$ cat config.mk
export PLATFORM = asap7
export DESIGN_NAME = param_readback_serializer
export DESIGN_NICKNAME = d
export VERILOG_FILES = /design/src/rtl/param_readback_serializer.sv
export SDC_FILE = /design/constraint.sdc
export NUM_CORES = 1
export LEC_CHECK = 0
export BUFFER_PORTS_ARGS = -buffer_cell BUFx2_ASAP7_75t_R
export CORE_MARGIN = 1
export CORE_UTILIZATION = 50
export CORNER = WC
export CTS_BUF_LIST = BUFx16f_ASAP7_75t_R
export DETAILED_ROUTE_END_ITERATION = 10
export GPL_TIMING_DRIVEN = 0
export PLACE_DENSITY = 0.81
export SLEW_MARGIN = 20
export SYNTH_ARGS = -nofsm -noshare
export SYNTH_HDL_FRONTEND = slang
export SYNTH_SLANG_ARGS = --single-unit
$ cat constraint.sdc
# times in ps, capacitances in fF
create_clock -name clk -period 460 [get_ports clk]
set_input_delay 23 -clock clk [delete_from_list [all_inputs] [get_ports clk]]
set_output_delay 23 -clock clk [all_outputs]
set_load 2 [all_outputs]
$ cat src/rtl/param_readback_serializer.sv
// param_readback_serializer
//   Snapshots the stored perceptron parameter bytes and streams them out as a framed
//   byte sequence over a valid/ready interface: header byte, then every neuron's
//   weights, bias and threshold (neuron 0 first).
//   Optional feature macro: READBACK_CSUM_EN appends an XOR checksum byte to each frame.
//   Without the macro the frame ends on the last payload byte.
module param_readback_serializer #(
  parameter int         NUM_NEURONS = 4,
  parameter int         NUM_INPUTS  = 4,
  parameter logic [7:0] HEADER_BYTE = 8'hA5
) (
  input  logic                                      clk,
  input  logic                                      rst_n,
  input  logic [NUM_NEURONS*(NUM_INPUTS+2)*8-1:0]   params_flat,
  input  logic                                      start,
  input  logic                                      out_ready,
  output logic [7:0]                                out_data,
  output logic                                      out_valid,
  output logic                                      out_last,
  output logic                                      busy,
  output logic                                      done
);

  localparam int BPN   = NUM_INPUTS + 2;
  localparam int TOTAL = NUM_NEURONS * BPN;
  localparam int CNT_W = $clog2(TOTAL + 1);
  localparam logic [CNT_W-1:0] CNT_LAST = CNT_W'(TOTAL - 1);

`ifdef READBACK_CSUM_EN
  typedef enum logic [1:0] {ST_IDLE, ST_HDR, ST_PAYLOAD, ST_CSUM} state_t;
`else
  typedef enum logic [1:0] {ST_IDLE, ST_HDR, ST_PAYLOAD} state_t;
`endif

  state_t           state, state_nxt;
  logic [7:0]       snap [TOTAL];
  logic [CNT_W-1:0] cnt;
  logic             done_q;
  logic             hs;
  logic             take;
  logic             pay_end;

`ifdef READBACK_CSUM_EN
  logic [7:0]       csum;
`endif

  // A byte moves on valid&&ready; a new frame is only accepted from IDLE.
  assign hs      = out_valid && out_ready;
  assign take    = (state == ST_IDLE) && start;
  assign pay_end = (state == ST_PAYLOAD) && (cnt == CNT_LAST);

  // State register.
  always_ff @(posedge clk or negedge rst_n) begin
    if (!rst_n) state <= ST_IDLE;
    else        state <= state_nxt;
  end

  // Next-state logic: each state advances only when its byte is accepted.
  always_comb begin
    state_nxt = state;
    case (state)
      ST_IDLE:    if (start) state_nxt = ST_HDR;
      ST_HDR:     if (hs)    state_nxt = ST_PAYLOAD;
`ifdef READBACK_CSUM_EN
      ST_PAYLOAD: if (hs && pay_end) state_nxt = ST_CSUM;
      ST_CSUM:    if (hs)    state_nxt = ST_IDLE;
`else
      ST_PAYLOAD: if (hs && pay_end) state_nxt = ST_IDLE;
`endif
      default:    state_nxt = ST_IDLE;
    endcase
  end

  // Output decode: every output depends only on registered state, so no input-to-output paths.
  always_comb begin
    out_data  = 8'h00;
    out_valid = 1'b0;
    out_last  = 1'b0;
    busy      = 1'b0;
    case (state)
      ST_HDR: begin
        out_data  = HEADER_BYTE;
        out_valid = 1'b1;
        busy      = 1'b1;
      end
      ST_PAYLOAD: begin
        out_data  = snap[cnt];
        out_valid = 1'b1;
        busy      = 1'b1;
`ifndef READBACK_CSUM_EN
        out_last  = pay_end;
`endif
      end
`ifdef READBACK_CSUM_EN
      ST_CSUM: begin
        out_data  = csum;
        out_valid = 1'b1;
        out_last  = 1'b1;
        busy      = 1'b1;
      end
`endif
      default: ;
    endcase
  end

  // Parameter snapshot: captured once at frame start so later host writes cannot tear the frame.
  always_ff @(posedge clk or negedge rst_n) begin
    if (!rst_n) begin
      for (int k = 0; k < TOTAL; k++) snap[k] <= 8'h00;
    end else if (take) begin
      for (int k = 0; k < TOTAL; k++) snap[k] <= params_flat[8*k +: 8];
    end
  end

  // Payload byte counter: cleared at frame start, stops at the terminal count (state exits there).
  always_ff @(posedge clk or negedge rst_n) begin
    if (!rst_n)                                cnt <= '0;
    else if (take)                             cnt <= '0;
    else if (hs && (state == ST_PAYLOAD) && !pay_end) cnt <= cnt + 1'b1;
  end

`ifdef READBACK_CSUM_EN
  // Running XOR of accepted payload bytes, presented as the closing byte.
  always_ff @(posedge clk or negedge rst_n) begin
    if (!rst_n)                              csum <= 8'h00;
    else if (take)                           csum <= 8'h00;
    else if (hs && (state == ST_PAYLOAD))    csum <= csum ^ snap[cnt];
  end
`endif

  // Completion pulse: one cycle after the final byte is accepted.
  always_ff @(posedge clk or negedge rst_n) begin
    if (!rst_n) done_q <= 1'b0;
    else        done_q <= hs && out_last;
  end

  assign done = done_q;

endmodule

# Yosys cells after proc, flatten, opt, wreduce, memory -nomap -nowiden
# Cells that the tools add are included.
op_classes:
  n_lt_le_gt_ge: 1
  bitwise: 1
  eq_ne: 6
  addsub: 1
  n_mux: 12
  reduce_logical: 12
op_table:
  columns: ["op", "count"]
  rows:
  - ["8-bit binary-select mux with 5-bit select", 1]
  - ["8-bit 2-to-1 mux", 2]
  - ["8-bit one-hot mux with 2 select lines", 1]
  - ["5-bit 2-to-1 mux", 2]
  - ["1-bit logical AND", 7]
  - ["6-bit greater-or-equal comparator, second input constant", 1]
  - ["2-bit 2-to-1 mux", 3]
  - ["2-bit inequality test, second input constant", 3]
  - ["5-bit NOT with 6-bit output", 1]
  - ["2-bit one-hot mux with 3 select lines", 1]
  - ["5-bit by 1-bit adder with 5-bit output, second input constant", 1]
  - ["5-bit equality test, second input constant", 1]
  - ["3-bit AND reduction", 1]
  - ["2-bit by 1-bit equality test with 1-bit output, second input constant", 1]
  - ["2-bit equality test, second input constant", 1]
  - ["2-bit zero test", 1]
  - ["1-bit 2-to-1 mux", 2]
  - ["2-bit nonzero test", 1]
  - ["2-bit OR reduction", 1]
  - ["1-bit zero test", 1]
word_totals:
  in_bits: 196
  reg_bits: 200
  out_inout_bits: 12

# Logic depth before layout (Yosys ltp)
# Gate-level depths: netlist of the first run.
depth:
  ltp_word: 8
  depth_mapped: 8
  depth_no_buf: 6

# Worst setup path after synthesis of the first run
# Ideal clock, no wire load.
synth_timing:
  path_kind: "register to output"
  startpoint: "register cnt[2]"
  endpoint: "output out_data[3]"
  required_ps: 437.0
  path_stages_with_launch: 8
  setup_slack_ps: 43.6
  path_buffers: 1
  arrival_time_ps: 393.4
  cell_sequence: "DFFASRHQNx1 -> INVx1 -> AND2x2 -> BUFx2 -> AO22x1 -> AO221x1 -> OAI22x1 -> OA21x2"
synth_via:
  elab_chain_cells: 5
synth_lines:
  columns: ["item", "line", "text"]
  rows:
  - ["from (decl)", "37", "logic [CNT_W-1:0] cnt;"]
  - ["from (signal assigned)", "119", "else if (hs && (state == ST_PAYLOAD) && !pay_end) cnt <= cnt + 1'b1;"]
  - ["5-bit NOT with 6-bit output (implied by the code)", "87", "out_data = snap[cnt];"]
  - ["8-bit binary-select mux with 5-bit select", "87", null]
  - ["8-bit 2-to-1 mux (implied by the code) (2 in series)", "87", null]
  - ["8-bit one-hot mux with 2 select lines", "80", "case (state)"]
  - ["to (decl)", "17", "output logic [7:0] out_data,"]
# No other way between the ends. The select of a mux whose other input is x is not followed.

# Final worst setup path of the first run
layout_timing:
  startpoint: "register cnt[0]"
  endpoint: "output out_data[0]"
# Same word-level chain as after synthesis.

==> flow_summary.json, run 1 <==
{
  "status": "finished with violations",
  "failed_checks": "negative setup slack",
  "start_kind": "register",
  "finalSetupViolCount": 8,
  "drt.antenna.violating_nets": 0,
  "cp_max_fo": 6,
  "min_from": "params_flat[21]",
  "cts.sinks": 200,
  "cts_tree": "built",
  "coreArea_um2": 290.3,
  "rows": 63,
  "grt.overflow.total": 0,
  "grt_usage": 0.1398,
  "r2r_setup_slack_ps": 4,
  "die_w_um": 19.14,
  "gp_congestion": 0.6023,
  "drcViolationCount": 0,
  "drv_slew": 0,
  "crit_type": "reg -> out",
  "grt_pass1_wl_um": 6380,
  "root_buffer": "BUFx16f",
  "die-area_um2": 366.1,
  "required_ps": 437,
  "grt_max_degree": 62,
  "initial_utilization": 0.5058,
  "timing.rr.end": "snap[190]$_DFFE_PN0P_",
  "power_leakage_nw": 2121,
  "m3_length_um": 2237,
  "max_freq_mhz": 1793,
  "chipHeight_um": 19.14,
  "hold_viol_final": 0,
  "syn_to_final_growth_pct": 44.79,
  "path_clk_slew_ps": 21,
  "syn-instance-count": 997,
  "synth_largest_area_cell": "DFFASRHQNx1",
  "maxCapViolations": 0,
  "rsz0062_at_grt": "true",
  "first_pass_iters": 4,
  "min_delay_path_depth": 3,
  "ys_types": 30,
  "tightestPinTransition_ps": 208.4,
  "crit_path_end_kind": "primary output",
  "worst_slack_ps": -97.59,
  "n_fill_cell": 1211,
  "netlist_area_um2": 146.8,
  "yosysSeqAreaShare": 0.5164,
  "timing.setup.tns_ps": -744.5,
  "r2r-start": "state[1]$_DFFE_PN0P_",
  "vias": 13410,
  "clk_latency_ps": 85,
  "r2r_cells": 7,
  "final_cell_mix": "BUFx2 (625), AO21x1 (288), DFFASRHQNx1 (200), TIEHIx1 (200), NOR2x1 (171)",
  "hold_end": "snap[173]$_DFFE_PN0P_",
  "antennaDiodeCount": 0,
  "layout-drive-gt1-share": 0.4677,
  "ios": 208,
  "avgSynthCellArea_um2": 0.1473,
  "port_buffers": 207,
  "finClkSkew_ps": 8.295,
  "cts-htree-levels": 4,
  "cts_buffer_depth": 2,
  "power.density_nw_per_um2": 11010,
  "hpwl_um": 2836,
  "nets": 1994,
  "critPathMaxStageDelay_ps": 96,
  "wl_m2_um": 1315,
  "drt-total-wl_um": 4386,
  "drt-initial-drc-count": 396,
  "min_path_type": "in -> reg",
  "yosysWarnings": 1,
  "crit_chain": "BUFx6f -> BUFx12f -> BUFx6f -> NAND2x1 -> OA211x2 -> OR3x1 -> AND3x1 -> AO21x1 -> AO21x1 -> BUFx3",
  "synth_seq_cells": 200,
  "min_period_over_period": 1.212,
  "synth_top_area_share": 0.5164,
  "wl_m4_um": 637,
  "critPathArrivalTime_ps": 535,
  "wire_per_inst_um": 2.264,
  "ir_worst_vdd_mv": 4.755,
  "crit_slowest_cell": "DFFASRHQNx1",
  "mostFrequentLayoutCell": "BUFx2",
  "fin_crit_ps": 557.6,
  "numCtsBuffers": 17,
  "viasPerCell": 6.921,
  "grt_pass1_vias": 12490,
  "maxSlewHeadroom": 0.3486,
  "finalPower_mw": 2.341,
  "ys_top_cells_by_area": "DFFASRHQNx1 (52%), AO21x1 (17%), NOR2x1 (10%)"
}
-- layout make-up --
class	count	area (µm²)	share of cell area
Sequential cell	200	75.82	0.3567
Inverter	33	1.502	0.007064
Clock inverter	15	2.449	0.01152
Timing Repair Buffer	583	44.26	0.2082
Buffer	77	6.955	0.03272
Tie cell	200	8.748	0.04115
Clock buffer	17	5.453	0.02565
Multi-Input combinational cell	686	63.71	0.2997
Tap cell	126	3.674	0.01728
-- flip-flops by register name (all words and copies together), names as in the netlist --
| name | cells |
|---|---|
| done | 1 |
| state | 2 |
| snap | 192 |
| cnt | 5 |
-- per-layer routing --
| layer | vias up | share of wire | track usage |
|---|---|---|---|
| M5 | 4 | 0.044 | 0.04426 |
| M6 | 0 | 0.00023 | 0 |
| M1 | 4759 | - | - |
| M2 | 7099 | 0.30 | 0.3078 |
| M4 | 194 | 0.15 | 0.03460 |
| M3 | 1350 | 0.51 | 0.2973 |
| M7 | - | 0 | 0 |
-- how the worst max path moves through the flow --
stage | cells past startpoint | slack [ps] | from | end
3_3_place_gp | 1 | -182 | rst_n | snap[123]$_DFFE_PN0P_
3_5_place_dp | 8 | -45 | cnt[2]$_DFFE_PN0P_ | out_data[4]
6_report | 10 | -98 | cnt[0]$_DFFE_PN0P_ | out_data[0]
4_1_cts | 9 | -94 | cnt[0]$_DFFE_PN0P_ | out_data[4]
2_1_floorplan | 7 | 44 | cnt[2]$_DFFE_PN0P_ | out_data[3]
5_1_grt | 10 | -111 | cnt[0]$_DFFE_PN0P_ | out_data[2]
-- critical path, delay by kind of cell, from the launching register on --
family	cells	cell delay, ps
simple gates	3	91
compound gates	3	126
flops	1	96
buf+inv	4	133
-- cells in the mapped netlist, drive strengths merged --
library cell    n
AO21          288
DFFASRHQN     200
NOR2          172
AND2          105
BUF            77
INV            33
NAND2          24
OA211          24
OR3            12
AND3           10
AO221           8
AO222           8
AO22            8
OAI22           8
OA21            7
AOI22           4
OR2             2
XNOR2           2
AND4            1
AOI21           1
OAI21           1
OR4             1
TIEHI           1
-- what timing repair did --
action / CTS / global route
cloned: 1 / 0
setup endpoints to repair: 8 / 10
setup buffers: 5 / 4
endpoints found under the hold margin: 226 / 38
pin swaps: 10 / 4
hold buffers: 315 / 48
gates resized for setup: 35 / 7
-- report_power, final --
group / total, mW / internal (mW) / switching (mW) / leakage (nW)
Clock: 0.386 / 0.213 / 0.174 / 143
Combinational: 1.13 / 0.612 / 0.518 / 1520
Sequential: 0.822 / 0.679 / 0.143 / 461
Total: 2.34 / 1.50 / 0.835 / 2120
-- logic make-up after synthesis --
family,Yosys count,share of synthesized area
AO/OA/AOI/OAI,357,0.2337
AND/OR/NAND/NOR,327,0.1959
flip-flops,200,0.5164
buffers and inverters,110,0.05144
XOR/XNOR,2,0.002284
other,1,0.0002979
-- stage by stage --
stage	setup slack [ps]	util	instance area (µm²)	hold WS [ps]	instances
after floorplan	43.61	-	155.5	-5.248	1196
after global placement	-182.5	0.6005	174.3	59.11	1529
after detailed placement	-44.94	0.6053	175.7	37.82	1532
after CTS	-94.35	0.7182	208.5	-29.25	1885
after global routing	-111.2	0.7324	212.6	-0.9931	1937
final	-97.59	0.7324	212.6	1.800	1937
No activity file was read; power rests on OpenSTA's default activity.
==> run 2, diff against run 1 <==
CORE_UTILIZATION = 55   (was 50)
PLACE_DENSITY = 0.87   (was 0.81)
==> flow_summary.json, run 2 (same netlist as run 1, synthesis figures left out) <==
{
  "cp_max_fo": 8,
  "grt_pass1_wl_um": 6653,
  "max_freq_mhz": 1773,
  "hold_end": "snap[169]$_DFFE_PN0P_",
  "critPathArrivalTime_ps": 541,
  "drt-total-wl_um": 4576,
  "min_period_over_period": 1.226,
  "grt_usage": 0.1552,
  "maxSlewHeadroom": 0.6041,
  "min_delay_path_depth": 3,
  "min_path_type": "in -> reg",
  "path_clk_slew_ps": 20,
  "r2r_setup_slack_ps": 10,
  "chipHeight_um": 18.34,
  "cts.sinks": 200,
  "port_buffers": 207,
  "hold_viol_final": 0,
  "die_w_um": 18.34,
  "m3_length_um": 2346,
  "cp_top_family": "compound AO/OA/AOI/OAI gates",
  "reg_top3": "snap: 192 flops, cnt: 5 flops, state: 2 flops",
  "regMostFlops": "snap",
  "hpwl_um": 2797,
  "finClkSkew_ps": 8.653,
  "status": "finished with violations",
  "wire_per_inst_um": 2.375,
  "grt_pass1_vias": 12560,
  "crit_slowest_cell": "DFFASRHQNx1",
  "timing.rr.end": "cnt[4]$_DFFE_PN0P_",
  "clk_latency_ps": 85,
  "mostFrequentLayoutCell": "BUFx2",
  "crit_path_end_kind": "primary output",
  "critPathLaunch": "cnt[0]$_DFFE_PN0P_",
  "gp_congestion": 0.6180,
  "start_kind": "register",
  "holdWs_ps": 2.195,
  "drt-initial-drc-count": 416,
  "tightestPinTransition_ps": 126.7,
  "coreArea_um2": 264.2,
  "syn_to_final_growth_pct": 44.76,
  "first_pass_iters": 4,
  "die-area_um2": 336.3,
  "grt.overflow.total": 0,
  "numCtsBuffers": 17,
  "grt_max_degree": 59,
  "largest_reg_flops": 192,
  "rsz0062_at_grt": "true",
  "crit_chain": "BUFx6f -> BUFx12f -> AND2x4 -> AO21x1 -> AO22x1 -> AO221x1 -> OAI22x1 -> OA21x2 -> BUFx6f",
  "power.density_nw_per_um2": 11120,
  "power_leakage_nw": 2122,
  "cts_tree": "built",
  "r2r-start": "cnt[2]$_DFFE_PN0P_",
  "fin_crit_ps": 564.1,
  "failed_checks": "negative setup slack",
  "finalSetupViolCount": 8,
  "finalPower_mw": 2.363,
  "critPathMaxStageDelay_ps": 101,
  "topRoutingLayerUsed": "M6",
  "final_cell_mix": "BUFx2 (622), AO21x1 (288), DFFASRHQNx1 (200), TIEHIx1 (200), NOR2x1 (171)",
  "drv_slew": 0,
  "critPathBufInv": 3,
  "viasPerCell": 7.107,
  "root_buffer": "BUFx16f",
  "rows": 60,
  "maxCapViolations": 0,
  "initial_utilization": 0.5557,
  "crit_type": "reg -> out",
  "min_from": "params_flat[17]",
  "worst_slack_ps": -104.1,
  "required_ps": 437,
  "wl_m2_um": 1267,
  "r2r_cells": 7,
  "ir_worst_vdd_mv": 6.332,
  "wl_m4_um": 725,
  "drcViolationCount": 0,
  "drt.antenna.violating_nets": 0,
  "crit_top_cell": "BUFx6f",
  "nets": 1990,
  "cts-htree-levels": 4,
  "ios": 208,
  "antennaDiodeCount": 0,
  "cts_buffer_depth": 2,
  "vias": 13700,
  "layout-drive-gt1-share": 0.4665
}
run 2: per-layer routing:
layer / global-route usage / vias to the layer above
M7: 0 / -
M3: 0.3375 / 1608
M1: - / 4750
M4: 0.04905 / 215
M5: 0.04462 / 8
M2: 0.3290 / 7114
M6: 0 / 0
run 2: timing repair:
action	4_1_cts	5_1_grt
hold buffers	313	51
endpoints found under the setup margin	8	9
setup buffers	3	1
pin swaps	11	5
hold endpoints to repair	241	38
cloned	1	0
run 2: cell type report:
class,instances,area [µm²]
well taps,120,3.499
plain buffers,77,6.926
repair buffers,579,43.99
flip-flops and latches,200,75.82
tie cells,200,8.748
clock buffers,17,5.453
clock inverters,15,2.814
inverters,33,1.502
multi-input cells,686,63.79
fillers,1001,51.66
run 2: power by group:
| group | switching [mW] | total, mW | internal [mW] |
|---|---|---|---|
| registers | 0.146 | 0.825 | 0.679 |
| logic | 0.529 | 1.14 | 0.611 |
| clock network | 0.181 | 0.397 | 0.216 |
| total | 0.856 | 2.36 | 1.51 |
run 2: how the worst max path moves through the flow:
stage               cells after the start  slack, ps             endpoint
CTS                                     9        -91          out_data[6]
detailed placement                      8        -42          out_data[4]
global placement                        1       -184  snap[9]$_DFFE_PN0P_
floorplan                               7         44          out_data[3]
global route                            9       -110          out_data[6]
finish                                  9       -104          out_data[6]
run 2: worst register-to-register path: stages (launching register included):
cell and delay, ps:
DFFASRHQNx1 92, BUFx2 51, NOR2x2 36, AND4x2 71
OR3x1 53, OR4x1 49, XNOR2x1 38, AND2x4 32
run 2: stage by stage:
stage | instance area, µm² | util | instances | TNS (ps) | setup slack, ps
3_3_place_gp | 174.1 | 0.6591 | 1523 | -34080 | -183.9
4_1_cts | 208.4 | 0.7889 | 1875 | -696.9 | -90.67
5_1_grt | 212.5 | 0.8045 | 1927 | -835.0 | -110.2
6_report | 212.5 | 0.8045 | 1927 | -764.1 | -104.1
3_5_place_dp | 175.5 | 0.6644 | 1526 | -150.7 | -42.40
2_1_floorplan | 155.5 | - | 1196 | 0 | 43.61
==> run 3, diff against run 2 <==
PLACE_DENSITY = default   (was 0.87)
PLACE_DENSITY_LB_ADDON = 0.3   (was default)
==> flow_summary.json, run 3 (same netlist as run 1, synthesis figures left out) <==
{
  "status": "finished with violations",
  "failed_checks": "negative setup slack",
  "m3_length_um": 2207,
  "min_period_over_period": 1.206,
  "cts-htree-levels": 4,
  "chipHeight_um": 18.34,
  "antennaDiodeCount": 0,
  "pwr-share-clk": 0.168,
  "hpwl_um": 2810,
  "grt.overflow.total": 0,
  "die-area_um2": 336.3,
  "holdWs_ps": 1.755,
  "syn_to_final_growth_pct": 44.57,
  "fin_crit_ps": 554.7,
  "maxCapViolations": 0,
  "wl_m2_um": 1337,
  "min_path_type": "in -> reg",
  "topRoutingLayerUsed": "M5",
  "nets": 1986,
  "max_freq_mhz": 1803,
  "start_kind": "register",
  "p_comb_frac": 0.482,
  "grt_usage": 0.1502,
  "rsz0062_at_grt": "true",
  "largest_reg_flops": 192,
  "power_leakage_nw": 2124,
  "critPathArrivalTime_ps": 532,
  "internal-power_mw": 1.506,
  "die_w_um": 18.34,
  "drt-total-wl_um": 4327,
  "p_sw_frac": 0.3578,
  "clk_latency_ps": 83,
  "cts_tree": "built",
  "ios": 208,
  "maxSlewHeadroom": 0.5890,
  "drcViolationCount": 0,
  "cts_buffer_depth": 2,
  "vias": 13330,
  "cts.sinks": 200,
  "crit_type": "reg -> out",
  "required_ps": 437,
  "ir_worst_vdd_mv": 6.215,
  "drv_slew": 0,
  "r2r_setup_slack_ps": 15,
  "regMostFlops": "snap",
  "path_clk_slew_ps": 19,
  "finalPower_mw": 2.349,
  "grt_max_degree": 56,
  "p_switching_mw": 0.8402,
  "final_cell_mix": "BUFx2 (620), AO21x1 (288), DFFASRHQNx1 (200), TIEHIx1 (200), NOR2x1 (171)",
  "power_frac_seq": 0.350,
  "numCtsBuffers": 17,
  "port_buffers": 207,
  "drt.antenna.violating_nets": 0,
  "coreArea_um2": 264.2,
  "hold_viol_final": 0,
  "mostFrequentLayoutCell": "BUFx2",
  "rows": 60,
  "grt_pass1_wl_um": 6414,
  "reg_top3": "snap: 192 flops, cnt: 5 flops, state: 2 flops",
  "gp_congestion": 0.6063,
  "first_pass_iters": 5,
  "tightestPinTransition_ps": 131.5,
  "finalSetupViolCount": 8,
  "crit_path_end_kind": "primary output",
  "n_fill_cell": 1120,
  "worst_slack_ps": -94.66,
  "initial_utilization": 0.5557,
  "wl_m4_um": 595,
  "drt-initial-drc-count": 313,
  "power.density_nw_per_um2": 11060,
  "viasPerCell": 6.934,
  "cp_max_fo": 8,
  "finClkSkew_ps": 6.801,
  "wire_per_inst_um": 2.251,
  "layout-drive-gt1-share": 0.4656,
  "root_buffer": "BUFx16f",
  "grt_pass1_vias": 12080
}
run 3: what timing repair did:
item                                    4_1_cts  5_1_grt
hold buffers                                313       46
pin swaps                                    11        8
endpoints found under the setup margin        9        8
gates cloned                                  4        0
setup buffers                                 2        0
endpoints found under the hold margin       243       39
run 3: final timing paths:
check / startpoint / endpoint / cells past startpoint
min in group asynchronous: rst_n / snap[117]$_DFFE_PN0P_ / 4
setup reg to reg: cnt[2]$_DFFE_PN0P_ / cnt[4]$_DFFE_PN0P_ / 7
hold / removal: params_flat[20] / snap[172]$_DFFE_PN0P_ / 3
max in group asynchronous: rst_n / snap[5]$_DFFE_PN0P_ / 6
setup / recovery: cnt[0]$_DFFE_PN0P_ / out_data[6] / 9
hold reg to reg: snap[30]$_DFFE_PN0P_ / snap[30]$_DFFE_PN0P_ / 2
run 3: area by class of cell:
type | instances | area [µm²] | share of cell area
sequential | 200 | 75.82 | 0.3572
multi-input combinational | 686 | 63.82 | 0.3007
timing repair buffer | 575 | 43.71 | 0.2059
tie | 200 | 8.748 | 0.04121
buffer | 77 | 6.984 | 0.03290
clock buffer | 17 | 5.453 | 0.02569
tap | 120 | 3.499 | 0.01649
clock inverter | 14 | 2.726 | 0.01285
inverter | 33 | 1.502 | 0.007075
run 3: metrics by stage:
stage	util	setup slack [ps]	cells	area [µm²]	TNS, ps
floorplan	-	43.61	1196	155.5	0
global placement	0.6591	-183.4	1523	174.1	-34254
detailed placement	0.6644	-43.29	1526	175.5	-142.8
CTS	0.7894	-94.49	1876	208.6	-746.2
global route	0.8034	-104.6	1922	212.3	-823.5
finish	0.8034	-94.66	1922	212.3	-728.7
run 3: power by group through the flow:
stage | Sequential (mW) | Combinational, mW | Clock, mW
final | 0.822 | 1.13 | 0.395
after global routing | 0.830 | 1.17 | 0.406
after CTS | 0.815 | 1.09 | 0.394
after detailed placement | 0.819 | 1.02 | 0
after global placement | 0.819 | 1.01 | 0
after floorplan | 0.797 | 0.855 | 0
run 3: critical path: stages (launching register included):
cell,delay [ps]
DFFASRHQNx1,100
BUFx6f,49
BUFx12f,33
AND2x4,28
AO21x1,37
AO22x1,43
AO221x1,58
OAI22x1,26
OA21x2,43
BUFx6f,26
run 3: metal layers:
metal  up-vias  GRT usage
M5           0    0.04165
M7           -          0
M3        1317     0.3197
M1        4741          -
M4         165    0.03113
M6           0          0
M2        7105     0.3439
